===== config.mk =====
export PLATFORM = ihp-sg13g2
export DESIGN_NAME = risc_trace_unit
export DESIGN_NICKNAME = d
export VERILOG_FILES = /design/src/rtl/risc_trace_pkg.sv /design/src/rtl/risc_trace_fifo.sv /design/src/rtl/risc_trace_unit.sv
export SDC_FILE = /design/constraint.sdc
export NUM_CORES = 1
export LEC_CHECK = 0
export BUFFER_PORTS_ARGS = -buffer_cell sg13g2_buf_2
export CORE_ASPECT_RATIO = 1.75
export CORE_MARGIN = 20
export CORE_UTILIZATION = 55
export DETAILED_ROUTE_END_ITERATION = 16
export PLACE_DENSITY = 0.76
export SLEW_MARGIN = 20
export SYNTH_ARGS = -nofsm -noshare
export SYNTH_HDL_FRONTEND = slang
export SYNTH_SLANG_ARGS = --single-unit

===== constraint.sdc =====
create_clock -name CLK -period 4 [get_ports CLK]
set_clock_uncertainty 0.05 [all_clocks]
set_input_delay 0.8 -clock CLK [delete_from_list [all_inputs] [get_ports CLK]]
set_output_delay 0.8 -clock CLK [all_outputs]
set_load 0.05 [all_outputs]

===== src/rtl/risc_trace_pkg.sv =====
// risc_trace_pkg: shared state encoding, capture-mode constants and trace record helpers.
package risc_trace_pkg;
  typedef enum logic [1:0] {IDLE, RUN, HALT} trace_state_e;
  localparam logic MODE_ALL = 1'b0;
  localparam logic MODE_CHANGE = 1'b1;
  localparam int REC_MAX = 96;
  // Fields are at most 32 bits and are passed zero-extended; callers truncate to their record width.
  function automatic logic [REC_MAX-1:0] pack_rec(input logic [31:0] cyc, input logic [31:0] ir,
                                                  input logic [31:0] pc, input int ir_w, input int pc_w);
    return (REC_MAX'(cyc) << (ir_w + pc_w)) | (REC_MAX'(ir) << pc_w) | REC_MAX'(pc);
  endfunction
  function automatic logic [31:0] rec_field(input logic [REC_MAX-1:0] rec, input int lsb, input int w);
    logic [32:0] m;
    m = (33'd1 << w) - 33'd1;
    return 32'(rec >> lsb) & m[31:0];
  endfunction
endpackage


===== src/rtl/risc_trace_fifo.sv =====
// risc_trace_fifo: synchronous FIFO with ready/valid head, full flag and a strobe for pushes lost to a full queue.
module risc_trace_fifo #(
  parameter int W = 48,
  parameter int DEPTH = 8
) (
  input  logic         clk,
  input  logic         rst_n,
  input  logic         clear,
  input  logic         push,
  input  logic [W-1:0] din,
  input  logic         ready,
  output logic         valid,
  output logic [W-1:0] dout,
  output logic         full,
  output logic         dropped
);
  localparam int AW = $clog2(DEPTH);
  logic [W-1:0] mem [DEPTH];
  logic [AW:0] wp, rp;
  logic pop, wr;
  always_comb begin
    valid = wp != rp;
    full = (wp ^ rp) == {1'b1, {AW{1'b0}}};
    pop = valid && ready;
    wr = push && (!full || pop);
    dropped = push && full && !pop;
    dout = mem[rp[AW-1:0]];
  end
  always_ff @(posedge clk or negedge rst_n)
    if (!rst_n) begin
      wp <= '0;
      rp <= '0;
      for (int i = 0; i < DEPTH; i++) mem[i] <= '0;
    end else if (clear) begin
      wp <= '0;
      rp <= '0;
      for (int i = 0; i < DEPTH; i++) mem[i] <= '0;
    end else begin
      if (wr) begin
        mem[wp[AW-1:0]] <= din;
        wp <= wp + 1'b1;
      end
      if (pop) rp <= rp + 1'b1;
    end
endmodule


===== src/rtl/risc_trace_unit.sv =====
// risc_trace_unit: cycle counter and {cycle, IR, PC} trace capture for the 16-bit RISC pipeline.
module risc_trace_unit
  import risc_trace_pkg::*;
#(
  parameter int CC_W = 16,
  parameter int IR_W = 16,
  parameter int PC_W = 16,
  parameter int DEPTH = 8,
  parameter int DROP_W = 8
) (
  input  logic                     CLK,
  input  logic                     RST_N,
  input  logic                     CLEAR,
  input  logic                     START,
  input  logic                     MODE,
  input  logic                     HOLT,
  input  logic [IR_W-1:0]          IR,
  input  logic [PC_W-1:0]          PC,
  output logic [CC_W-1:0]          CYCLE_COUNT,
  output logic                     HALTED,
  output logic                     TR_VALID,
  input  logic                     TR_READY,
  output logic [CC_W+IR_W+PC_W-1:0] TR_DATA,
  output logic                     TR_FULL,
  output logic [DROP_W-1:0]        DROP_COUNT
);
  localparam int REC_W = CC_W + IR_W + PC_W;
  trace_state_e state;
  logic [IR_W-1:0] last_ir;
  logic [PC_W-1:0] last_pc;
  logic last_valid, push, dropped;
  logic [REC_W-1:0] rec;
  // The halt-transition cycle always records, marking where the program stopped.
  always_comb begin
    rec = REC_W'(pack_rec(32'(CYCLE_COUNT), 32'(IR), 32'(PC), IR_W, PC_W));
    push = !CLEAR && state == RUN &&
           (HOLT || MODE == MODE_ALL || !last_valid || IR != last_ir || PC != last_pc);
  end
  always_ff @(posedge CLK or negedge RST_N)
    if (!RST_N) begin
      state <= IDLE;
      CYCLE_COUNT <= '0;
      HALTED <= 1'b0;
      DROP_COUNT <= '0;
      last_ir <= '0;
      last_pc <= '0;
      last_valid <= 1'b0;
    end else if (CLEAR) begin
      state <= IDLE;
      CYCLE_COUNT <= '0;
      HALTED <= 1'b0;
      DROP_COUNT <= '0;
      last_valid <= 1'b0;
    end else begin
      state <= state == RUN ? (HOLT ? HALT : RUN) : (START ? RUN : state);
      HALTED <= (state == RUN && HOLT) || (state == HALT && !START);
      if (state == RUN && !HOLT) CYCLE_COUNT <= CYCLE_COUNT + 1'b1;
      if (dropped && DROP_COUNT != '1) DROP_COUNT <= DROP_COUNT + 1'b1;
      if (push) begin
        last_ir <= IR;
        last_pc <= PC;
        last_valid <= 1'b1;
      end else if (state != RUN && START) last_valid <= 1'b0;
    end
  risc_trace_fifo #(.W(REC_W), .DEPTH(DEPTH)) u_fifo (
    .clk(CLK),
    .rst_n(RST_N),
    .clear(CLEAR),
    .push(push),
    .din(rec),
    .ready(TR_READY),
    .valid(TR_VALID),
    .dout(TR_DATA),
    .full(TR_FULL),
    .dropped(dropped)
  );
endmodule


=== Yosys cells after proc, flatten, opt, wreduce, memory -nomap -nowiden ===
Cells that the tools add are included.

* Muxes and demuxes: 24
* Add/sub/neg operators: 4
* Equality and inequality tests: 8
* Bitwise logic cells: 7
* Magnitude comparators: 3
* Reductions and logical operators: 31

{| class="wikitable"
|+ Operator list
! kind !! number
|-
| 2-to-1 mux 384 bit || 2
|-
| bitwise mux 384 bit || 1
|-
| binary-select mux 48 bit (select 3 bit) || 1
|-
| demux 48 bit (select 3 bit) || 1
|-
| 2-to-1 mux 48 bit || 3
|-
| bitwise OR 48 x 16 -> 48 bit || 1
|-
| bitwise OR 48 x 32 -> 48 bit || 1
|-
| 2-to-1 mux 16 bit || 2
|-
| != test 16 bit || 2
|-
| adder 16 x 1 -> 16 bit (second input constant) || 1
|-
| 2-to-1 mux 4 bit || 4
|-
| 2-to-1 mux 8 bit || 2
|-
| logical AND 1 bit || 12
|-
| adder 4 x 1 -> 4 bit (second input constant) || 2
|-
| adder 8 x 1 -> 8 bit (second input constant) || 1
|-
| >= comparator 4 bit (second input constant) || 2
|-
| 2-to-1 mux 2 bit || 4
|-
| != test 8 bit (second input constant) || 1
|-
| inverter 3 -> 4 bit || 2
|-
| nonzero test 2 bit || 4
|-
| zero test 1 bit || 6
|-
| logical OR 1 bit || 6
|-
| nonzero test 3 bit || 2
|-
| == test 4 bit (second input constant) || 1
|-
| other kinds (9) || 13
|}

* Output and inout bits: 75
* Flip-flop bits (word level): 452
* Input port bits: 39
* Word-level logic and storage cells: 94

=== Logic depth before layout (Yosys ltp) ===
Gate-level depths: netlist (run 1).

* Depth in word-level cells: 11
* Gate-level depth with buffers: 12
* Mapped depth without buffers: 6

=== By module ===
From an unflattened synthesis (run 1), not the netlist that was laid out.

* Cell total of the unflattened synthesis: 1,982
* Area total of the unflattened synthesis: 44,401.0 um^2

{| class="wikitable"
|+ Modules (own cells, without submodules)
! module !! area an instance (um^2) !! instances !! cells each !! seq. area each (um^2)
|-
| risc_trace_fifo || 37,995.4 || 1 || 1,601 || 19,203.6
|-
| risc_trace_unit || 6,405.7 || 1 || 381 || 2,939.3
|}

=== Least setup slack after synthesis (run 1) ===
Ideal clock, no wire load.

* Path kind: input port to flip-flop
* From: input port IR[10]
* To: register u_fifo.mem[330] (netlist bit)
* Buffers on the path: 5
* Required time: 3,828 ps
* Data arrival time: 1,998 ps
* Stages: 11
* Path slack: 1,830 ps
* Library setup time: 122 ps
* Cells stage by stage: buf_8 xor2_1 nor4_1 nand3_1 nor4_2 buf_8 or2_1 buf_8 buf_16 buf_8 mux2_1

* Word-level cells in the longest chain between the ends: 6

{| class="wikitable"
|+ RTL lines
! item !! line !! text
|-
| start: declaration || risc_trace_unit.sv:17 || <nowiki>input logic [IR_W-1:0] IR,</nowiki>
|-
| != test 16 bit || risc_trace_unit.sv:37 || <nowiki>(HOLT || MODE == MODE_ALL || !last_valid || IR != last_ir || PC != last_pc);</nowiki>
|-
| logical OR 1 bit (2 in a row) || risc_trace_unit.sv:37 ||
|-
| logical AND 1 bit || risc_trace_unit.sv:36 || <nowiki>push = !CLEAR && state == RUN &&</nowiki>
|-
| logical AND 1 bit || risc_trace_fifo.sv:25 || <nowiki>wr = push && (!full || pop);</nowiki>
|-
| nonzero test 2 bit (no line) || n/a ||
|-
| end signal: indexed assignment || risc_trace_fifo.sv:40 || <nowiki>mem[wp[AW-1:0]] <= din;</nowiki>
|-
| end: declaration || risc_trace_fifo.sv:18 || <nowiki>logic [W-1:0] mem [DEPTH];</nowiki>
|}

No other way between the ends.
A chain may end at the register's enable or synchronous reset.

=== Final worst setup path (run 1) ===
* From: register u_fifo.rp[1]
* To: output port TR_DATA[29]

* Word-level cells in the longest chain between the ends: 4

{| class="wikitable"
|+ RTL lines
! item !! line !! text
|-
| start: declaration || risc_trace_fifo.sv:19 || <nowiki>logic [AW:0] wp, rp;</nowiki>
|-
| start signal: assignment || risc_trace_fifo.sv:43 || <nowiki>if (pop) rp <= rp + 1'b1;</nowiki>
|-
| inverter 3 -> 4 bit (not written as such) || risc_trace_fifo.sv:27 || <nowiki>dout = mem[rp[AW-1:0]];</nowiki>
|-
| binary-select mux 48 bit (select 3 bit) || risc_trace_fifo.sv:27 ||
|-
| 2-to-1 mux 48 bit (not written as such) (2 in a row) || risc_trace_fifo.sv:27 ||
|-
| end: declaration || risc_trace_unit.sv:23 || <nowiki>output logic [CC_W+IR_W+PC_W-1:0] TR_DATA,</nowiki>
|}

No other way between the ends. The select of a mux whose other input is x is not followed.

==> results.txt, run 1 <==
status - finished, violations left
failing checks - max-fanout violations
Setup WS post-layout - 0.896 ns
initial antenna violation count - 0
Synth Cell Area - 43200 sq um
number of register bits inferred by synthesis - 452
post-route DRC violation count - 0
dpl hpwl - 60600 um
layout cell share with drive strength beyond 1 - 9.81%
leakage - 2.22 uW
Slew headroom - 75.5%
Tmin final - 3.10 ns
Metal3 WL - 32300 um
CTS tree - done
vias in the first global route - 16200
Filler cells - 3629
CTS root buf - buf_16
max cap viols - 0
Hold Vio Cnt, Final - 0
largest net degree at the start of global routing - 17
first-pass iteration count of the detailed router - 5
TNS Setup - 0 ns
Clock Path Buffers - 3
top post-synthesis cells by area - dfrbpq_1 (51%), mux2_1 (20%), nor2b_1 (9.0%)
Wirelength per Cell - 37.9 um
aggregate routed wire length - 81900 um
hold_buf cts - 0
Die Y - 411 um
H-tree depth - 4
Well Taps - 0
ys flop type - dfrbpq_1
Hold Crit Class - reg -> reg
dominant cell by count in the synthesized netlist - mux2_1
full die area - 103000 sq um
slowest CP cell - dfrbpq_1
WS Path Type - reg -> out
Metal2 WL - 47700 um
Synthesis Warnings - 1
Syn Area/Cell - 23.2 sq um
clock transition at the registers of the reported paths - 0.02 ns
setup violators final - 0
crit share post-route - 77.6%
Fmax achieved - 322 MHz
DR top layer - Metal4
core box area - 77400 sq um
area leader, netlist - dfrbpq_1
Rows - 97
worst-path cell chain - buf_2 -> buf_1 -> buf_1 -> buf_1 -> mux4_1 -> mux2_1 -> buf_2
CP Capture Type - primary output
DR WL Metal4 - 1980 um
Worst path max stage delay - 0.35 ns
area grow syn2layout - 9.79%
Worst-Skew Late Latency - 0.32 ns
WHS - 0.273 ns
Synth top cells by count - mux2_1 (469), dfrbpq_1 (452), nor2b_1 (426)
Synth top area share - 51.3%
I/O pin count - 114
first-pass GRT wire length - 124000 um
peak supply drop - 3.29 mV
Design Area, Final - 47400 sq um
RePlAce Congestion - 0.486
slew of the pin with the lowest slew margin - 0.615 ns
Final #Nets - 2194
RSZ-0062 raised after global routing - no
Tot GR Track Use - 10.4%
startpoint types - flip-flop
Netlist cell types - 31
total CTS buffers - 74
syn_nets - 1900
worst path required time - 3.15 ns
diode count - 0
GRT Residual Overflow - 0
Iter 0 DRT Violations - 800
sequential fraction of the synthesis area - 51.3%
Max Slew Vio Count - 0
clock sink count - 452
crit path DAT - 2.25 ns
Buffers on Ports - 113
Cells after Synth - 1861
CP max FO - 8
max-fanout violation count - 1
Placement Cell Area - 43700 sq um
Initial Util - 55.7%
Vias/cell - 7.03
pre-CTS setup slack - 0.684 ns
vias post-DR - 15200
Post-CTS Setup Bufs - 0
final antenna-violating net count - 0
most used cell, CP - buf_1
die width - 252 um
PostCTS Resize Cnt - 0
PD cells - 247 nW/um^2
-- cell usage in the layout (no fill, tap or decap), types with 3 or more instances in the layout --
cell type,synthesis,layout
nand4_1,16,16
a21oi_1,7,7
nand2_1,10,10
dfrbpq_1,452,452
xor2_1,33,33
o21ai_1,10,10
nand2b_1,3,3
nor4_2,3,3
nor2_1,50,50
nor2b_1,426,426
or2_1,4,4
or3_1,6,6
nor4_1,7,7
mux2_1,469,469
buf_1,99,293
mux4_1,96,96
buf_16,9,81
buf_2,19,125
nor3_1,10,10
nand3_1,10,10
xnor2_1,23,23
inv_1,16,16
-- path summary, 6_finish.rpt --
path | startpoint | to | slack (ns) | depth (start not counted)
setup / recovery | u_fifo.rp[1]$_DFFE_PN0P_ | TR_DATA[29] | 0.90 | 7
hold / removal | last_ir[3]$_DFFE_PN0P_ | last_ir[3]$_DFFE_PN0P_ | 0.27 | 1
setup reg to reg | last_ir[1]$_DFFE_PN0P_ | u_fifo.mem[256]$_DFFE_PN0P_ | 1.44 | 9
hold reg to reg | last_ir[3]$_DFFE_PN0P_ | last_ir[3]$_DFFE_PN0P_ | 0.27 | 1
max in group asynchronous | RST_N | u_fifo.mem[70]$_DFFE_PN0P_ | 2.13 | 5
min in group asynchronous | RST_N | u_fifo.mem[341]$_DFFE_PN0P_ | 0.86 | 2
-- report_power, final --
group | internal (uW) | switching, uW
logic | 582 | 445
clock network | 2940 | 1400
registers | 6270 | 52.2
total | 9790 | 1890
-- logic make-up after synthesis --
family | synth area share [%]
multiplexers | 28.2
XOR/XNOR | 1.88
flip-flops | 51.3
buffers and inverters | 6.51
AND/OR/NAND/NOR | 11.7
AO/OA/AOI/OAI | 0.387
-- flip-flops by register name, indices dropped and copies added, names as in the netlist --
signal,cells
HALTED,1
last_pc,16
last_ir,16
u_fifo.mem,384
last_valid,1
CYCLE_COUNT,16
DROP_COUNT,8
state,2
u_fifo.wp,4
u_fifo.rp,4
-- critical path, delay by kind of cell (launching register included) --
family	cells	cell delay [ns]
multiplexers	2	0.36
buffers and inverters	5	1.22
flip-flops	1	0.35
-- through the flow --
stage / std cells / power [uW] / util, %
finish: 2161 / 11700 / 61.2
global route: 2161 / 11900 / 61.2
CTS: 2161 / 11700 / 61.2
detailed placement: 2079 / 7400 / 56.4
global placement: 2079 / 7390 / 56.4
floorplan: 1861 / 7160 / -
-- routing by layer --
metal / GRT usage, % / vias up
Metal1: - / 7467
Metal2: 28.4 / 7451
Metal3: 14.6 / 265
Metal4: 0.0614 / 0
Metal5: 0 / -
-- layout make-up --
| type | count | area [sq um] | area share (%) |
|---|---|---|---|
| inverters | 16 | 87.1 | 0.184 |
| clock buffers | 81 | 3670 | 7.76 |
| repair buffers | 418 | 3260 | 6.88 |
| clock inverters | 1 | 10.9 | 0.0230 |
| flip-flops and latches | 452 | 22100 | 46.7 |
| multi-input cells | 1193 | 18200 | 38.4 |
Power figures use the tool's default switching activity.
==> run 2: changes to the inputs <==
==> constraint.sdc (replaced) <==
create_clock -name CLK -period 2.96 [get_ports CLK]
set_clock_uncertainty 0.05 [all_clocks]
set_input_delay 0.592 -clock CLK [delete_from_list [all_inputs] [get_ports CLK]]
set_output_delay 0.592 -clock CLK [all_outputs]
set_load 0.05 [all_outputs]
==> run 2 against run 1 <==
Hold slack got worse by 0.00061 ns. Core utilization rose by 0.41 points. Cell count rose by 0.79%. Total power rose by 36%. Critical endpoint is now TR_DATA[0]. The flow still finishes with violations (max-fanout violations). Global-route usage rose by 0.11 points. Critical path depth fell by 1. Clock power rose by 36%.
==> results.txt, run 2 (synthesis gave the netlist of run 1 again) <==
status - finished, violations left
failing checks - max-fanout violations
area grow syn2layout - 10.5%
Buffers on Ports - 113
CTS root buf - buf_16
max cap viols - 0
Filler cells - 3626
Slew headroom - 77.6%
Hold Crit Class - reg -> reg
Final #Nets - 2211
Iter 0 DRT Violations - 918
max-fanout violation count - 1
core box area - 77400 sq um
Biggest register - u_fifo.mem
hold path depth - 2
startpoint types - flip-flop
R2R Path Start - state[0]$_DFFE_PN0P_
Fmax achieved - 382 MHz
Die Y - 411 um
Crit. Startpoint - u_fifo.rp[1]$_DFFE_PN0P_
worst path required time - 2.32 ns
crit path DAT - 1.98 ns
WHS - 0.273 ns
full die area - 103000 sq um
clock sink count - 452
crit share post-route - 88.5%
post-layout power - 15800 uW
RePlAce Congestion - 0.486
H-tree depth - 4
hold_sp - DROP_COUNT[7]$_DFFE_PN0P_
Rows - 97
Critical Path Stages - 6
layout cell share with drive strength beyond 1 - 10.8%
I/O pin count - 114
CTS tree - done
Post-CTS Setup Bufs - 0
Clock Path Buffers - 3
initial antenna violation count - 0
Worst path max stage delay - 0.31 ns
Initial Util - 55.7%
GRT Residual Overflow - 0
vias in the first global route - 16000
Worst-Skew Late Latency - 0.32 ns
leakage - 2.20 uW
Buf/Inv on CP - 4
r2r worst-path depth - 8
vias post-DR - 15300
CP Capture Type - primary output
diode count - 0
Tot GR Track Use - 10.6%
Tmin final - 2.62 ns
first-pass GRT wire length - 126000 um
TNS Setup - 0 ns
Placement Cell Area - 44000 sq um
slew of the pin with the lowest slew margin - 0.563 ns
WS Path Type - reg -> out
register area - 22100 sq um
most used cell, CP - buf_1
PD cells - 332 nW/um^2
PostCTS Resize Cnt - 0
Design Area, Final - 47700 sq um
Well Taps - 0
hold_buf cts - 0
final antenna-violating net count - 0
post-route DRC violation count - 0
area of the multi-input gates - 18200 sq um
total CTS buffers - 74
most common cell after layout, fill and taps aside - mux2_1
Hold Vio Cnt, Final - 0
aggregate routed wire length - 83000 um
first-pass iteration count of the detailed router - 5
Wirelength per Cell - 38.1 um
peak supply drop - 5.17 mV
number of flip-flops in the largest register - 384
largest net degree at the start of global routing - 17
die width - 252 um
RSZ-0062 raised after global routing - no
Max Slew Vio Count - 0
setup violators final - 0
clock transition at the registers of the reported paths - 0.02 ns
Top Family by Delay on Critical Path - buffers and inverters
slowest CP cell - dfrbpq_1
worst-path cell chain - buf_1 -> buf_1 -> buf_1 -> mux4_1 -> mux2_1 -> buf_2
commonest non-fill, non-tap cells in the layout - mux2_1 (469), dfrbpq_1 (452), nor2b_1 (426)
dpl hpwl - 61600 um
Vias/cell - 7.02
CP max FO - 8
-- run 2: layout make-up --
type | count | share of cell area (%)
sequential | 452 | 46.4
multi-input combinational | 1193 | 38.2
clock buffer | 81 | 7.70
timing repair buffer | 435 | 7.51
inverter | 16 | 0.183
clock inverter | 1 | 0.0228
-- run 2: path summary, 6_finish.rpt --
kind / to / slack, ns
worst min register to register: DROP_COUNT[7]$_DFFE_PN0P_ / 0.27
min in group asynchronous: u_fifo.mem[33]$_DFFE_PN0P_ / 0.52
worst max-delay path: TR_DATA[0] / 0.34
worst max register to register: u_fifo.mem[200]$_DFFE_PN0P_ / 0.53
max in group asynchronous: u_fifo.mem[159]$_DFFE_PN0P_ / 1.43
worst min-delay path: DROP_COUNT[7]$_DFFE_PN0P_ / 0.27
-- run 2: metrics by stage --
step / setup slack [ns] / instances / util [%]
floorplan: 0.998 / 1861 / -
global placement: 0.0781 / 2096 / 56.8
detailed placement: 0.0531 / 2096 / 56.8
CTS: 0.272 / 2178 / 61.6
global route: 0.135 / 2178 / 61.6
finish: 0.340 / 2178 / 61.6
-- run 2: where the power goes --
| part | internal [uW] | total (uW) | switching (uW) |
|---|---|---|---|
| sequential | 8470 | 8540 | 66.8 |
| clock | 3970 | 5890 | 1920 |
| combinational | 796 | 1410 | 610 |
| total | 13200 | 15800 | 2590 |
-- run 2: routing by layer --
metal	share of wire (%)	wire (um)	up-vias	GRT usage, %
Metal5	0	0	-	0
Metal4	2.1	1780	0	0.135
Metal2	59	49200	7526	29.0
Metal3	39	31900	249	14.4
Metal1	-	-	7521	-
-- run 2: worst min-delay path: stages, from the launching register on --
cell and delay, ns:
dfrbpq_1 0.19, inv_1 0.04, a21oi_1 0.05
